The PDK used here is IHP SG13G2 with a modified .lib file: the timing, capacitance and power values were changed, while the .lef, .gds and wire RC files are unchanged. All results below are for the modified .lib, and differ from what the original PDK gives.

## src/rtl/baccarat_deal_fsm.sv

```systemverilog
// Baccarat dealing sequencer: strobes card loads in deal order, applies the
// natural / player-draw / banker-draw rules, and lights the result lamps.
module baccarat_deal_fsm (
  input  logic       slow_clock,
  input  logic       reset,
  input  logic [3:0] pscore,
  input  logic [3:0] dscore,
  input  logic [3:0] pcard3,
  output logic       load_pcard1,
  output logic       load_pcard2,
  output logic       load_pcard3,
  output logic       load_dcard1,
  output logic       load_dcard2,
  output logic       load_dcard3,
  output logic       player_win_light,
  output logic       dealer_win_light,
  output logic       done
);

  typedef enum logic [3:0] {
    DEAL_P1    = 4'd0,
    DEAL_D1    = 4'd1,
    DEAL_P2    = 4'd2,
    DEAL_D2    = 4'd3,
    CHECK_NAT  = 4'd4,
    DEAL_P3    = 4'd5,
    CHECK_BANK = 4'd6,
    DEAL_D3    = 4'd7,
    DONE       = 4'd8
  } state_t;

  state_t state, state_nxt;

  // Face cards, tens and out-of-range ranks all count as zero for the banker rule.
  function automatic logic [3:0] card_val(input logic [3:0] rank);
    if (rank >= 4'd1 && rank <= 4'd9) return rank;
    else return 4'd0;
  endfunction

  function automatic logic banker_draw(input logic [3:0] ds, input logic [3:0] v);
    case (ds)
      4'd0, 4'd1, 4'd2: return 1'b1;
      4'd3:             return (v != 4'd8);
      4'd4:             return (v >= 4'd2 && v <= 4'd7);
      4'd5:             return (v >= 4'd4 && v <= 4'd7);
      4'd6:             return (v >= 4'd6 && v <= 4'd7);
      default:          return 1'b0;
    endcase
  endfunction

  logic natural;
  assign natural = (pscore == 4'd8) || (pscore == 4'd9) ||
                   (dscore == 4'd8) || (dscore == 4'd9);

  always_ff @(posedge slow_clock or posedge reset) begin
    if (reset) state <= DEAL_P1;
    else       state <= state_nxt;
  end

  always_comb begin
    state_nxt = DEAL_P1;
    case (state)
      DEAL_P1:   state_nxt = DEAL_D1;
      DEAL_D1:   state_nxt = DEAL_P2;
      DEAL_P2:   state_nxt = DEAL_D2;
      DEAL_D2:   state_nxt = CHECK_NAT;
      CHECK_NAT: begin
        if (natural)                                state_nxt = DONE;
        else if (pscore <= 4'd5)                    state_nxt = DEAL_P3;
        else if (pscore <= 4'd7 && dscore <= 4'd5)  state_nxt = DEAL_D3;
        else                                        state_nxt = DONE;
      end
      // Extra state lets pcard3 and the updated scores settle before the banker decides.
      DEAL_P3:    state_nxt = CHECK_BANK;
      CHECK_BANK: state_nxt = banker_draw(dscore, card_val(pcard3)) ? DEAL_D3 : DONE;
      DEAL_D3:    state_nxt = DONE;
      DONE:       state_nxt = DONE;
      default:    state_nxt = DEAL_P1;
    endcase
  end

  always_comb begin
    load_pcard1      = 1'b0;
    load_pcard2      = 1'b0;
    load_pcard3      = 1'b0;
    load_dcard1      = 1'b0;
    load_dcard2      = 1'b0;
    load_dcard3      = 1'b0;
    player_win_light = 1'b0;
    dealer_win_light = 1'b0;
    done             = 1'b0;
    case (state)
      DEAL_P1: load_pcard1 = 1'b1;
      DEAL_D1: load_dcard1 = 1'b1;
      DEAL_P2: load_pcard2 = 1'b1;
      DEAL_D2: load_dcard2 = 1'b1;
      DEAL_P3: load_pcard3 = 1'b1;
      DEAL_D3: load_dcard3 = 1'b1;
      DONE: begin
        done             = 1'b1;
        player_win_light = (pscore >= dscore);
        dealer_win_light = (dscore >= pscore);
      end
      default: ;
    endcase
  end

endmodule

```

## config.mk

```make
export PLATFORM = ihp-sg13g2
export DESIGN_NAME = baccarat_deal_fsm
export DESIGN_NICKNAME = d
export VERILOG_FILES = /design/src/rtl/baccarat_deal_fsm.sv
export SDC_FILE = /design/constraint.sdc
export NUM_CORES = 1
export LEC_CHECK = 0
export BUFFER_PORTS_ARGS = -buffer_cell sg13g2_buf_2
export CAP_MARGIN = 40
export CORE_AREA = 22 22 85 88
export DETAILED_ROUTE_END_ITERATION = 12
export DIE_AREA = 0 0 107 110
export GPL_ROUTABILITY_DRIVEN = 0
export LIB_FILES = /design/modified/sg13g2_stdcell_typ_1p20V_25C.lib
export PLACE_DENSITY_LB_ADDON = 0.2
export RECOVER_POWER = 100
export SLEW_MARGIN = 5
export SYNTH_ARGS = -nofsm -noshare
export SYNTH_HDL_FRONTEND = slang
export SYNTH_SLANG_ARGS = --single-unit
export TNS_END_PERCENT = 50
```

## constraint.sdc

```tcl
create_clock -name slow_clock -period 2 [get_ports slow_clock]
set_clock_uncertainty 0.1 [all_clocks]
set_input_delay 0.1 -clock slow_clock [delete_from_list [all_inputs] [get_ports slow_clock]]
set_output_delay 0.1 -clock slow_clock [all_outputs]
set_load 0.005 [all_outputs]
```

## ihp-sg13g2_excerpts/config.mk

```make
# From ihp-sg13g2/config.mk (excerpt)
# The design's config.mk overrides what is set with ?=.
export DONT_USE_CELLS += \
sg13g2_lgcp_1 \
sg13g2_sighold \
sg13g2_slgcp_1 \
sg13g2_dfrbp_2
export IO_PLACER_V ?= Metal2
export IO_PLACER_H ?= Metal3
export CORE_MARGIN ?= 17.5
export PLACE_DENSITY ?= 0.65
export MIN_ROUTING_LAYER    ?= Metal2
export MAX_ROUTING_LAYER    ?= Metal5
```

## ihp-sg13g2_excerpts/tech.lef

```lef
# From ihp-sg13g2/lef/sg13g2_tech.lef (excerpt)
LAYER Metal2
  TYPE ROUTING ;
  DIRECTION VERTICAL ;
  PITCH 0.48 ;
  WIDTH 0.20 ;
END Metal2
LAYER Metal3
  TYPE ROUTING ;
  DIRECTION HORIZONTAL ;
  PITCH 0.42 ;
  WIDTH 0.20 ;
END Metal3
LAYER Metal4
  TYPE ROUTING ;
  DIRECTION VERTICAL ;
  PITCH 0.48 ;
  WIDTH 0.20 ;
END Metal4
LAYER Metal5
  TYPE ROUTING ;
  DIRECTION HORIZONTAL ;
  PITCH 0.42 ;
  WIDTH 0.20 ;
END Metal5
# From ihp-sg13g2/lef/sg13g2_stdcell.lef (excerpt)
SITE CoreSite
  CLASS CORE ;
  SIZE 0.48 BY 3.78 ;
END CoreSite
```

## ihp-sg13g2_excerpts/setRC.tcl

```tcl
# From ihp-sg13g2/setRC.tcl (excerpt)
# kohm/um and pF/um, for estimates until the routed wires are extracted.
set_layer_rc -layer Metal2 -resistance 2.53519E-03 -capacitance 1.69121E-04
set_layer_rc -layer Metal3 -resistance 1.54329E-03 -capacitance 1.82832E-04
set_layer_rc -layer Metal4 -resistance 6.31424E-04 -capacitance 1.66454E-04
set_layer_rc -layer Metal5 -resistance 6.84051E-04 -capacitance 8.57431E-05
set_wire_rc -signal -resistance 2.07259E-03 -capacitance 1.73072E-04
set_wire_rc -clock -resistance 2.48603E-03 -capacitance 1.44812E-04
```

## ihp-sg13g2_excerpts/modified/cells.lib

```liberty
/* modified .lib: these are not the original PDK's values */
/* An excerpt, not the whole library; the values are the modified ones that the flow read. Cells:
   for some kinds of gate, the type with the most instances after synthesis (run 1). It also covers
   part of the worst setup path after layout (run 1). Some of that path's arcs have their delay
   table, with only the index points near the path's slews and loads. Of an arc's conditions, only
   those that set its delay on the path are kept. Further tables are examples, with their first few
   index points only. Other cells, attributes and tables are omitted. */
/* /design/modified/sg13g2_stdcell_typ_1p20V_25C.lib (modified) */
library (sg13g2_stdcell_typ_1p20V_25C) {
  delay_model : table_lookup;
  capacitive_load_unit (1,pf);
  leakage_power_unit : "1pW";
  time_unit : "1ns";
  voltage_unit : "1V";
  input_threshold_pct_fall : 50;
  input_threshold_pct_rise : 50;
  nom_voltage : 1.2;
  output_threshold_pct_fall : 50;
  output_threshold_pct_rise : 50;
  slew_lower_threshold_pct_fall : 20;
  slew_lower_threshold_pct_rise : 20;
  slew_upper_threshold_pct_fall : 80;
  slew_upper_threshold_pct_rise : 80;
  power_lut_template (POWER_7x7ds1) {
    variable_1 : input_transition_time;
    variable_2 : total_output_net_capacitance;
  }
  lu_table_template (TIMING_DELAY_7x7ds1) {
    variable_1 : input_net_transition;
    variable_2 : total_output_net_capacitance;
  }
  power_lut_template (passive_POWER_7x1ds1) {
    variable_1 : input_transition_time;
  }
  cell (sg13g2_a21oi_1) {
    area : 9.072;
    cell_leakage_power : 64.1071;
    pin (Y) {
      direction : "output";
      function : "!((A1*A2)+B1)";
      max_capacitance : 0.3;
      timing () {
        related_pin : "A1";
        timing_sense : negative_unate;
        timing_type : combinational;
        cell_rise (TIMING_DELAY_7x7ds1) {
          index_1 ("0.0186, 0.0966, 0.174");
          index_2 ("0.001, 0.0234");
          values ( \
            "0.0933513, 0.355619", \
            "0.144569, 0.420212", \
            "0.172606, 0.474519" \
          );
        }
      }
    }
    pin (A1) {
      direction : "input";
      capacitance : 0.00340573;
      rise_capacitance : 0.00337409;
      fall_capacitance : 0.00343737;
    }
    pin (A2) {
      direction : "input";
      capacitance : 0.00344592;
      rise_capacitance : 0.00349828;
      fall_capacitance : 0.00339357;
    }
    pin (B1) {
      direction : "input";
      capacitance : 0.00325247;
      rise_capacitance : 0.00333214;
      fall_capacitance : 0.0031728;
    }
  }
  cell (sg13g2_and2_1) {
    area : 9.072;
    cell_leakage_power : 97.7031;
    pin (X) {
      direction : "output";
      function : "(A*B)";
      max_capacitance : 0.3;
      timing () {
        related_pin : "A";
        timing_sense : positive_unate;
        timing_type : combinational;
        cell_rise (TIMING_DELAY_7x7ds1) {
          index_1 ("0.0186, 0.0966");
          index_2 ("0.001, 0.0234");
          values ( \
            "0.0815459, 0.166151", \
            "0.121139, 0.206941" \
          );
        }
      }
    }
    pin (A) {
      direction : "input";
      capacitance : 0.00259341;
      rise_capacitance : 0.00259526;
      fall_capacitance : 0.00259155;
    }
    pin (B) {
      direction : "input";
      capacitance : 0.00258684;
      rise_capacitance : 0.00264129;
      fall_capacitance : 0.00253239;
    }
  }
  cell (sg13g2_buf_8) {
    area : 23.5872;
    cell_leakage_power : 360.199;
    pin (X) {
      direction : "output";
      function : "A";
      max_capacitance : 2.4;
      timing () {
        related_pin : "A";
        timing_sense : positive_unate;
        timing_type : combinational;
        cell_rise (TIMING_DELAY_7x7ds1) {
          index_1 ("0.0186, 0.0966, 0.174");
          index_2 ("0.001, 0.1872");
          values ( \
            "0.0938623, 0.216234", \
            "0.15738, 0.281728", \
            "0.198704, 0.32635" \
          );
        }
      }
      internal_power () {
        related_pin : "A";
        rise_power (POWER_7x7ds1) {
          index_1 ("0.0186, 0.0966");
          index_2 ("0.001, 0.1872, 0.312");
          values ( \
            "0.0387513, 0.0431832, 0.0434074", \
            "0.037988, 0.0410547, 0.0421151" \
          );
        }
      }
    }
    pin (A) {
      direction : "input";
      capacitance : 0.0087371;
      rise_capacitance : 0.00888303;
      fall_capacitance : 0.00859117;
    }
  }
  cell (sg13g2_dfrbpq_1) {
    area : 48.9888;
    cell_leakage_power : 439.044;
    pin (Q) {
      direction : "output";
      function : "IQ";
      max_capacitance : 0.3;
      timing () {
        related_pin : "CLK";
        timing_sense : non_unate;
        timing_type : rising_edge;
        cell_rise (TIMING_DELAY_7x7ds1) {
          index_1 ("0.0186, 0.0966");
          index_2 ("0.0234, 0.039, 0.0648");
          values ( \
            "0.323472, 0.386713, 0.491643", \
            "0.379165, 0.442576, 0.546983" \
          );
        }
      }
    }
    pin (CLK) {
      direction : "input";
      capacitance : 0.00362828;
      rise_capacitance : 0.00388985;
      fall_capacitance : 0.00332312;
      internal_power () {
        rise_power (passive_POWER_7x1ds1) {
          index_1 ("0.0186, 0.0966, 0.174");
          values ( \
            "0.0140294, 0.0135388, 0.0135724" \
          );
        }
      }
    }
    pin (D) {
      direction : "input";
      capacitance : 0.0018597;
      rise_capacitance : 0.00184648;
      fall_capacitance : 0.00187293;
    }
    pin (RESET_B) {
      direction : "input";
      capacitance : 0.00666352;
      rise_capacitance : 0.00667653;
      fall_capacitance : 0.00665268;
    }
    ff (IQ,IQN) {
      clear : "RESET_B'";
      clocked_on : "CLK";
      next_state : "D";
    }
  }
  cell (sg13g2_inv_1) {
    area : 5.4432;
    cell_leakage_power : 42.8422;
    pin (Y) {
      direction : "output";
      function : "!(A)";
      max_capacitance : 0.3;
      timing () {
        related_pin : "A";
        timing_sense : negative_unate;
        timing_type : combinational;
        cell_rise (TIMING_DELAY_7x7ds1) {
          index_1 ("0.0186, 0.0966");
          index_2 ("0.001, 0.0234");
          values ( \
            "0.0347543, 0.143476", \
            "0.0673184, 0.215271" \
          );
        }
      }
    }
    pin (A) {
      direction : "input";
      capacitance : 0.00301082;
      rise_capacitance : 0.00306516;
      fall_capacitance : 0.0029565;
    }
  }
  cell (sg13g2_nand2b_1) {
    area : 9.072;
    cell_leakage_power : 72.0261;
    pin (Y) {
      direction : "output";
      function : "!(!A_N*B)";
      max_capacitance : 0.3;
      timing () {
        related_pin : "B";
        timing_sense : negative_unate;
        timing_type : combinational;
        cell_fall (TIMING_DELAY_7x7ds1) {
          index_1 ("0.0186, 0.0966, 0.174");
          index_2 ("0.039, 0.0648");
          values ( \
            "0.339879, 0.522552", \
            "0.402825, 0.586254", \
            "0.461815, 0.647816" \
          );
        }
      }
      internal_power () {
        related_pin : "B";
        rise_power (POWER_7x7ds1) {
          index_1 ("0.0186, 0.0966, 0.174");
          index_2 ("0.001, 0.0234");
          values ( \
            "0.00240375, 0.0025839", \
            "0.00223354, 0.00242871", \
            "0.00238695, 0.00235772" \
          );
        }
      }
    }
    pin (A_N) {
      direction : "input";
      capacitance : 0.00331843;
      rise_capacitance : 0.00336271;
      fall_capacitance : 0.00327414;
    }
    pin (B) {
      direction : "input";
      capacitance : 0.00447755;
      rise_capacitance : 0.00465269;
      fall_capacitance : 0.00430242;
    }
  }
  cell (sg13g2_nor2_1) {
    area : 7.2576;
    cell_leakage_power : 48.0956;
    pin (Y) {
      direction : "output";
      function : "!(A+B)";
      max_capacitance : 0.3;
    }
    pin (A) {
      direction : "input";
      capacitance : 0.00453061;
      rise_capacitance : 0.00448815;
      fall_capacitance : 0.00457308;
    }
    pin (B) {
      direction : "input";
      capacitance : 0.0043494;
      rise_capacitance : 0.00445923;
      fall_capacitance : 0.00423956;
    }
  }
  cell (sg13g2_nor2_2) {
    area : 10.8864;
    pin (Y) {
      direction : "output";
      function : "!(A+B)";
      max_capacitance : 0.3;
      timing () {
        related_pin : "A";
        timing_sense : negative_unate;
        timing_type : combinational;
        cell_rise (TIMING_DELAY_7x7ds1) {
          index_1 ("0.174, 0.3294, 0.6408, 1.263");
          index_2 ("0.001, 0.0234");
          values ( \
            "0.143214, 0.308602", \
            "0.170191, 0.381087", \
            "0.198824, 0.487014", \
            "0.237043, 0.626079" \
          );
        }
      }
    }
    pin (A) {
      direction : "input";
      capacitance : 0.00864695;
      rise_capacitance : 0.00857882;
      fall_capacitance : 0.00871507;
    }
    pin (B) {
      direction : "input";
      capacitance : 0.00835044;
      rise_capacitance : 0.00856917;
      fall_capacitance : 0.00813169;
    }
  }
  cell (sg13g2_o21ai_1) {
    area : 9.072;
    cell_leakage_power : 63.32;
    pin (Y) {
      direction : "output";
      function : "!((A1+A2)*B1)";
      max_capacitance : 0.3;
      timing () {
        related_pin : "B1";
        timing_sense : negative_unate;
        timing_type : combinational;
        when : "(!A1 * A2)";
        cell_rise (TIMING_DELAY_7x7ds1) {
          index_1 ("0.0186, 0.0966, 0.174");
          index_2 ("0.001, 0.0234, 0.039");
          values ( \
            "0.0408896, 0.162026, 0.243596", \
            "0.0779875, 0.229719, 0.313062", \
            "0.0975192, 0.286182, 0.376352" \
          );
        }
      }
    }
    pin (A1) {
      direction : "input";
      capacitance : 0.00411329;
      rise_capacitance : 0.0042263;
      fall_capacitance : 0.00400028;
    }
    pin (A2) {
      direction : "input";
      capacitance : 0.00407553;
      rise_capacitance : 0.0043036;
      fall_capacitance : 0.00384747;
    }
    pin (B1) {
      direction : "input";
      capacitance : 0.00391575;
      rise_capacitance : 0.00402554;
      fall_capacitance : 0.00380596;
    }
  }
  cell (sg13g2_or2_1) {
    area : 9.072;
    cell_leakage_power : 74.6817;
    pin (X) {
      direction : "output";
      function : "(A+B)";
      max_capacitance : 0.3;
      timing () {
        related_pin : "B";
        timing_sense : positive_unate;
        timing_type : combinational;
        cell_rise (TIMING_DELAY_7x7ds1) {
          index_1 ("0.0186, 0.0966, 0.174");
          index_2 ("0.001, 0.0234");
          values ( \
            "0.0803737, 0.181437", \
            "0.133001, 0.235138", \
            "0.166001, 0.269435" \
          );
        }
      }
    }
    pin (A) {
      direction : "input";
      capacitance : 0.00266625;
      rise_capacitance : 0.00265604;
      fall_capacitance : 0.00267645;
    }
    pin (B) {
      direction : "input";
      capacitance : 0.00248089;
      rise_capacitance : 0.00253688;
      fall_capacitance : 0.00242489;
    }
  }
  cell (sg13g2_xnor2_1) {
    area : 14.5152;
    cell_leakage_power : 103.227;
    pin (Y) {
      direction : "output";
      function : "!(A^B)";
      max_capacitance : 0.3;
      timing () {
        related_pin : "A";
        timing_sense : non_unate;
        timing_type : combinational;
        cell_rise (TIMING_DELAY_7x7ds1) {
          index_1 ("0.0186, 0.0966");
          index_2 ("0.001, 0.0234, 0.039");
          values ( \
            "0.0908415, 0.311313, 0.461499", \
            "0.136836, 0.365034, 0.515828" \
          );
        }
      }
    }
    pin (A) {
      direction : "input";
      capacitance : 0.00865756;
      rise_capacitance : 0.00870867;
      fall_capacitance : 0.00860644;
    }
    pin (B) {
      direction : "input";
      capacitance : 0.007836;
      rise_capacitance : 0.0078688;
      fall_capacitance : 0.0078032;
    }
  }
}
```

# results with the modified .lib
== Word-level counts from Yosys, hierarchy flattened ==
Index checks and enable logic that the tools add are counted.

* Input port bits: 14
* Output and inout port bits: 9
* Word-level logic and storage cells: 61
* Flip-flop bits (word level): 4

* Equality and inequality tests: 19
* $lt $le $gt $ge: 11
* Reduce and logical (&&, ||, !) cells: 12
* Mux-type cells: 18

{| class="wikitable"
|+ Operator list
! cell !! count
|-
| $pmux 4 s8 || 1
|-
| $eq 4x3->1 const B || 7
|-
| $mux 4 || 6
|-
| $eq 4x4->1 const B || 5
|-
| $eq 4x2->1 const B || 4
|-
| $le 4x3->1 const B || 4
|-
| $mux 1 || 10
|-
| $eq 4x1->1 const B || 2
|-
| $ge 4x3->1 const B || 2
|-
| $ge 4x4->1 || 2
|-
| $logic_not 4->1 || 2
|-
| $logic_and 1x1->1 || 5
|-
| $pmux 1 s5 || 1
|-
| $ge 4x1->1 const B || 1
|-
| $ge 4x2->1 const B || 1
|-
| $le 4x4->1 const B || 1
|-
| $ne 4x4->1 const B || 1
|-
| $logic_or 1x1->1 || 3
|-
| $reduce_or 3->1 || 1
|-
| $reduce_or 2->1 || 1
|}

== Depth between registers and ports, before layout ==
Gate-level depths: netlist (run 1).

* Word-level depth: 10
* Depth in mapped cells: 6

== Worst setup path after synthesis (run 1) ==
OpenSTA, ideal clock, no wires.

* Path type: register -> register
* Start point: register state[3]
* End point: register state[2]
* Library setup time: 0.178 ns
* Arrival: 1.266 ns
* Period minus slack after synthesis: 1.544 ns
* Stages on the path, launching flop included: 7
* Data required time: 1.722 ns
* Setup slack: 0.456 ns
* Cell sequence: dfrbpq_1 buf_8 nand2b_2 nor2_2 nor2_1 o21ai_1 or2_1

* Cells in the longest elaborated chain, start to end: 3
* Elaborated cells on any way between the ends: 11
* Classes of those cells: eq/ne: 8; mux: 1; reduce/logical: 2

{| class="wikitable"
|+ Ends and longest elaborated chain
! what !! line !! RTL
|-
| start, declared || 32 || <nowiki>state_t state, state_nxt;</nowiki>
|-
| start signal, assigned || 57 || <nowiki>else state <= state_nxt;</nowiki>
|-
| $eq 4x4->1 / $eq 4x3->1 (equally long branches) || 62 || <nowiki>case (state)</nowiki>
|-
| $reduce_or 2->1 (no source line) || -- ||
|-
| $pmux 4 s8 (*) || 62 ||
|-
| via state_nxt[2] || 32 ||
|}

The timed path passes the listed nets; every way through them passes the cells marked *.

== Final worst setup path (run 1) ==
* Start point: register state[2]
* End point: register state[2]

Same word-level chain as after synthesis.

== Cells and area after synthesis (run 1), for the excerpt's cell types ==
{| class="wikitable"
|+ Instances and area
! library cell !! count !! total area (um^2)
|-
| nand2b_1 || 7 || 63.5
|-
| nor2_1 || 7 || 50.8
|-
| a21oi_1 || 5 || 45.4
|-
| o21ai_1 || 5 || 45.4
|-
| inv_1 || 5 || 27.2
|-
| dfrbpq_1 || 4 || 196.0
|-
| buf_8 || 3 || 70.8
|-
| and2_1 || 3 || 27.2
|-
| nor2_2 || 2 || 21.8
|-
| or2_1 || 2 || 18.1
|-
| xnor2_1 || 1 || 14.5
|-
| types not in the excerpt (15) || 30 || 333.8
|-
| all cells || 74 || 914.4
|}

== Slew, load and delay along the final worst setup path (run 1) ==
Loads are pin plus wire capacitance. Wire resistance can move a delay away from a plain table lookup.

* Path type: register -> register
* Clock arrival at the launching flip-flop: 0.2558 ns

{| class="wikitable"
|+ Arcs
! library cell !! arc !! edge in and out !! input wire delay (ns) !! slew at the input (ns) !! output load (pF) !! cell delay (ns) !! output arrival (ns)
|-
| dfrbpq_1 || CLK->Q || rise->rise || 0.0000 || 0.0597 || 0.0238 || 0.3541 || 0.6099
|-
| nand2b_1 || B->Y || rise->fall || 0.0004 || 0.1498 || 0.0409 || 0.4564 || 1.0667
|-
| nor2_2 || A->Y || fall->rise || 0.0005 || 0.4225 || 0.0094 || 0.2668 || 1.3340
|-
| nor2_1 || A->Y || rise->fall || 0.0001 || 0.1943 || 0.0056 || 0.1712 || 1.5052
|-
| o21ai_1 || B1->Y || fall->rise || 0.0001 || 0.1356 || 0.0029 || 0.1024 || 1.6076
|-
| or2_1 || B->X || rise->rise || 0.0000 || 0.1198 || 0.0047 || 0.1598 || 1.7674
|}

* Arrival: 1.7675 ns
* Data required time: 1.9822 ns
* Setup slack: 0.2148 ns

# results with the modified .lib
==> results.toml, run 1 <==
[layout]
area_growth_syn_to_layout_pct = 16.07
antenna-diode-count = 0
top_regs = "state x4"
fillerInstances = 308
registers.top_by_ff_count = "state"
largest_reg_flops = 4
final_nets = 114
finish.utilization_pct = 26.27
proportion_of_layout_cells_with_a_drive_suffix_above_1_pct = 29.59

[yosys]
avgSynthCellArea_um2 = 12.36
synth_cell_types = 26
simple_gate_portion_of_the_synthesized_area_pct = 50.60
synth_top_flop_cell = "dfrbpq_1"
synth_xor_xnor_area_share_pct = 1.587
synth_compound_gate_area_share_pct = 14.08
netlist_instances = 74
library_cell_occupying_the_most_area_in_the_post_synthesis_netlist = "dfrbpq_1"
share_of_the_yosys_chip_area_belonging_to_registers_pct = 21.43
synth_top_cells_by_count = "nand2b_1 (7), nor2_1 (7), nor2b_1 (6)"
dominant_combinational_cell_family_by_area_after_synthesis = "simple AND/OR/NAND/NOR gates"
syn-cell-area_um2 = 914.5
synth.top_cells.by_area = "dfrbpq_1 (21%), buf_8 (7.7%), nand2b_1 (6.9%)"
synth_seq_cells = 4
synth_mux_area_share_pct = 0
synth.top_cell.area_share_pct = 21.43
synthesis.yosys.warnings = 1
syn-num-nets = 88

[run_status]
status = "finished, final reports clean"

[power]
power_frac_comb_pct = 18.3
internal-power_uw = 184.3
power_density_nw_per_um2 = 215.2
netsw_uw = 44.00
power.sequential.fraction_pct = 58.0
vdd.ir_drop.worst_v = 0.0003721
leakage_uw = 0.1081
power.share.clock_pct = 23.7
power_switching_share_pct = 19.26

[setup_path]
worst_path_max_delay_cell = "nand2b_1"
destination_of_the_worst_register_to_register_timing_path = "state[2]$_DFF_PP0_"
worst-r2r-cell-count = 5
r2r_setup_slack_ns = 0.21
worst-setup-path-type = "flip-flop to flip-flop"
cp-start-kind = "flip-flop"
setup.worst_path.end_class = "flip-flop"
cell_by_cell_trace_of_the_critical_path = "nand2b_1 -> nor2_2 -> nor2_1 -> o21ai_1 -> or2_1"
critPathMaxFanout = 6
rr_startpoint = "state[2]$_DFF_PP0_"
required_time_of_the_critical_path_ns = 1.98
cp_data_arrival_time_ns = 1.77
slowest_delay_ns = 0.46

[timing]
tns_ns = 0
pins_over_their_fanout_limit = 0
timing.final.crit_share_pct = 89.26
rsz_0062_raised_after_global_routing = "false"
final-setup-viol-count = 0
timing.final.crit_period_ns = 1.785
slew_headroom_pct = 83.15
worst_slew_pin_slew_ns = 0.4225
achievable-frequency_ghz = 0.5602
report.final.hold_viol_count = 0
final-max-slew-violation-count = 0

[detailed_routing]
via_per_inst = 5.327
drc = 0
dr_total_vias = 522
drt_wl_total_mm = 2.087
avgRoutedWirePerCell_um = 21.30
detailedRoute.firstIterationViolations = 36
dr.pass1.iters = 2
ant_nets = 0

[clock_network]
total_clock_sinks = 4
cts_root_buf = "buf_2"
post_cts_setup_repair_buffer_count = 0
path_clk_slew_ns = 0.06
cts_buffers = 3
cts-root-to-sink-buffers = 2
htree_num_levels = 1
clk_latency_ns = 0.26
tritoncts = "built"

[floorplanning]
floorplan.io_pins = 23
dieArea_um2 = 11770
initial_core_utilization_pct = 22.63
coreArea_um2 = 4041
die_w_um = 107
chipHeight_um = 110
nWellTaps = 0
floorplan.rows = 17

[worst_hold_path]
hold_class = "input port to async pin"

[global_route]
grt_first_pass_wirelength_mm = 3.376
number_of_global_route_vias_before_repair = 571
gr-usage-all-layers_pct = 2.642
antenna_found_initial = 0
grt_max_degree = 8
globalRouteOverflowTotal = 0

[placement]
dp.final_hpwl_mm = 1.739
port_buffers = 22

[flow_run]
max_capacitance_violation_count = 0
==> what timing repair did <==
item | 4_1_cts | 5_1_grt
gates resized for setup | 0 | 1
hold buffers | 0 | 0
endpoints found under the setup margin | 0 | 1
endpoints found under the hold margin | 0 | 0
==> final cells by class <==
type                       instances  area (um2)  share of cell area, %
inverter                           5       27.22                  2.564
timing repair buffer              25       217.7                  20.51
clock buffer                       3       27.22                  2.564
sequential                         4       196.0                  18.46
multi-input combinational         61       593.3                  55.90
==> layer usage <==
layer | up-vias | share of wire, % | global-route usage [%] | routed length [um]
Metal5 | - | 0 | 0 | 0
Metal4 | 0 | 0 | 0 | 0
Metal3 | 0 | 47 | 4.490 | 987
Metal2 | 224 | 53 | 6.250 | 1099
Metal1 | 298 | - | - | -
==> kinds of logic (layout without fill, tap and decap cells) <==
group                  after synthesis  count (layout)
AND/OR/NAND/NOR                     47              47
AO/OA/AOI/OAI                       13              13
buffers and inverters                9              33
flip-flops                           4               4
XOR/XNOR                             1               1
==> cell usage in the layout, fill, tap and decap left out, types with 2 or more instances in the layout <==
master and instances:
buf_2 23, inv_1 5, nor2_1 7, dfrbpq_1 4, nor2b_1 6, o21ai_1 5, a21oi_1 5, and2_1 3
nand4_1 2, nor2_2 2, and3_1 2, buf_1 5, nand2_1 4, or2_1 2, nor3_1 6, nand2b_1 8
==> power groups by stage <==
stage	sequential, uW	combinational [uW]	clock (uW)
global route	132	46.6	59.2
finish	133	41.7	54.1
CTS	132	43.4	55.2
global placement	135	43.1	0
floorplan	135	25.5	0
detailed placement	135	43.3	0
==> how the worst max path moves through the flow <==
stage | from | endpoint | slack (ns)
2_1_floorplan | state[3]$_DFF_PP0_ | state[2]$_DFF_PP0_ | 0.46
3_3_place_gp | pcard3[1] | state[0]$_DFF_PP0_ | 0.32
3_5_place_dp | dscore[0] | state[0]$_DFF_PP0_ | 0.29
4_1_cts | state[0]$_DFF_PP0_ | dealer_win_light | 0.13
5_1_grt | state[2]$_DFF_PP0_ | state[2]$_DFF_PP0_ | 0.03
6_report | state[2]$_DFF_PP0_ | state[2]$_DFF_PP0_ | 0.21
==> through the flow <==
step / cells / worst slack (ns) / power (uW) / hold WS, ns / cell area (um2)
3_3_place_gp: 95 / 0.3164 / 178.0 / 0.5483 / 1051
2_1_floorplan: 74 / 0.4564 / 160.4 / 0.3599 / 914.5
4_1_cts: 98 / 0.1320 / 231.1 / 0.2784 / 1078
3_5_place_dp: 95 / 0.2856 / 178.1 / 0.5486 / 1051
6_report: 98 / 0.2148 / 228.4 / 0.2634 / 1061
5_1_grt: 98 / 0.03429 / 238.1 / 0.2906 / 1061
==> critical path: cells and delay by family (launching register included) <==
kind | cells | cell delay (ns)
simple gates | 4 | 1.06
flops | 1 | 0.35
compound gates | 1 | 0.10
Power figures use the tool's default switching activity.
==> inputs of run 2 (changes only) <==
==> constraint.sdc (replaced) <==
create_clock -name slow_clock -period 2 [get_ports slow_clock]
set_clock_uncertainty 0.1 [all_clocks]
set_input_delay 0.3 -clock slow_clock [delete_from_list [all_inputs] [get_ports slow_clock]]
set_output_delay 0.3 -clock slow_clock [all_outputs]
set_load 0.005 [all_outputs]
# results with the modified .lib
==> run 2 against run 1 <==
  * Critical path depth rose by 2
  * Largest cell class unchanged
  * Highest routed layer is now Metal4
  * Count of clock-buffer cells in the layout did not move
  * Critical endpoint is now dealer_win_light
  * First-iteration DRC count fell by 56%
  * Power rose by 3.9%
  * Clock power fell by 5.5%
  * Critical path type is now input port to output pin
==> results.toml, run 2 (synthesized netlist as in run 1, its figures left out) <==
[layout]
antenna-diode-count = 0
largest_reg_flops = 4
top_regs = "state x4"
proportion_of_layout_cells_with_a_drive_suffix_above_1_pct = 39.60
finish.utilization_pct = 28.96
leading_cell_type_in_the_layout_fill_and_taps_excluded = "buf_2"
registers.top_by_ff_count = "state"
final_nets = 117
final_cell_area_excluding_filler_cells_um2 = 1170
layoutNonFillerInstCount = 101
area_growth_syn_to_layout_pct = 27.98
layout.cells.most_common_list = "buf_2 (24), nand2b_1 (7), nor3_1 (6), nor2_1 (6)"
fillerInstances = 299

[global_route]
antenna_found_initial = 0
number_of_global_route_vias_before_repair = 557
globalRouteOverflowTotal = 0
gr-usage-all-layers_pct = 2.534
grt_first_pass_wirelength_mm = 3.283
grt_max_degree = 8

[floorplanning]
nWellTaps = 0
die_w_um = 107
floorplan.io_pins = 23
floorplan.rows = 17
chipHeight_um = 110
dieArea_um2 = 11770
initial_core_utilization_pct = 22.63
coreArea_um2 = 4041

[power]
netsw_uw = 43.61
power_switching_share_pct = 18.37
power.share.clock_pct = 21.5
internal-power_uw = 193.7
leakage_uw = 0.1061
power_density_nw_per_um2 = 202.8
power_frac_comb_pct = 22.5
vdd.ir_drop.worst_v = 0.0002680
power.sequential.fraction_pct = 56.0

[timing]
final-max-slew-violation-count = 0
worst_slew_pin_slew_ns = 0.3720
achievable-frequency_ghz = 0.5139
timing.final.crit_share_pct = 97.29
report.final.hold_viol_count = 0
timing.final.crit_period_ns = 1.946
final-setup-viol-count = 0
slew_headroom_pct = 85.16
pins_over_their_fanout_limit = 0
tns_ns = 0

[clock_network]
tritoncts = "built"
total_clock_sinks = 4
path_clk_slew_ns = 0.05
cts_buffers = 3
htree_num_levels = 1
post_cts_setup_repair_buffer_count = 0
clk_latency_ns = 0.24
cts-root-to-sink-buffers = 2
cts_root_buf = "buf_2"

[placement]
placed_cells_incl_taps = 98
dp.final_hpwl_mm = 1.783
port_buffers = 22
dpl-instance-area_um2 = 1076

[setup_path]
worst-setup-path-type = "input port to output pin"
cp-start-kind = "input port"
destination_of_the_worst_register_to_register_timing_path = "state[2]$_DFF_PP0_"
critPathMaxFanout = 4
r2r_setup_slack_ns = 0.30
cp_data_arrival_time_ns = 1.55
rr_startpoint = "state[0]$_DFF_PP0_"
setup.worst_path.end_class = "output pin"
required_time_of_the_critical_path_ns = 1.60
worst-r2r-cell-count = 5

[detailed_routing]
via_per_inst = 5.554
dr_wl_metal3_um = 967
metal2_routed_length_mm = 1.151
drc = 0
dr_total_vias = 561
detailedRoute.firstIterationViolations = 16
wl_metal4_um = 2
drt_wl_total_mm = 2.122
avgRoutedWirePerCell_um = 21.01
dr.pass1.iters = 4
ant_nets = 0

[flow_run]
max_capacitance_violation_count = 0

[worst_hold_path]
end_point_of_the_worst_hold_path = "state[0]$_DFF_PP0_"
worstHoldStart = "state[3]$_DFF_PP0_"
hold_class = "flip-flop to flip-flop"
hold-path-cell-count = 1

[run_status]
status = "finished, final reports clean"
-- run 2: worst max path at each step --
stage	from	endpoint	slack (ns)	cells past startpoint
global route	pscore[3]	dealer_win_light	-0.001	7
finish	pscore[3]	dealer_win_light	0.05	7
floorplan	dscore[1]	dealer_win_light	0.32	6
global placement	dscore[1]	dealer_win_light	0.02	7
CTS	dscore[2]	dealer_win_light	0.02	7
detailed placement	dscore[1]	dealer_win_light	-0.005	7
-- run 2: timing repair --
action,in CTS,in global routing
endpoints found under the setup margin,1,3
hold buffers,0,0
pin swaps,3,3
gates resized for setup,3,10
-- run 2: power by group through the flow --
stage,Clock (uW),Sequential (uW),Combinational [uW]
floorplan,0,135,25.5
global placement,0,135,45.3
detailed placement,0,135,45.4
CTS,53.0,133,47.2
global route,57.9,133,57.5
finish,51.1,133,53.3
-- run 2: through the flow --
| step | worst slack (ns) | hold slack (ns) | total power (uW) |
|---|---|---|---|
| final | 0.05421 | 0.4557 | 237.4 |
| after global routing | -0.001341 | 0.5063 | 248.0 |
| after CTS | 0.01915 | 0.4704 | 232.9 |
| after detailed placement | -0.004797 | 0.4451 | 180.3 |
| after global placement | 0.02226 | 0.4527 | 180.2 |
| after floorplan | 0.3218 | 0.4585 | 160.4 |
-- run 2: layer usage --
layer | vias to the layer above | share of wire (%) | GRT usage (%)
Metal1 | 304 | - | -
Metal2 | 255 | 54 | 6.209
Metal3 | 2 | 46 | 4.140
Metal4 | 0 | 0.094 | 0
Metal5 | - | 0 | 0
-- run 2: worst max-delay path: stages --
cell	delay (ns)
buf_2	0.13
nor2b_2	0.21
a21oi_1	0.17
and4_1	0.28
nor2_2	0.11
nor2b_1	0.15
buf_2	0.19
-- run 2: layout make-up --
class                      instances  area (um2)  area share, %
clock buffer                       3       27.22          2.326
inverter                           5       27.22          2.326
multi-input combinational         61       613.3          52.40
sequential                         4       199.6          17.05
timing repair buffer              28       303.0          25.89
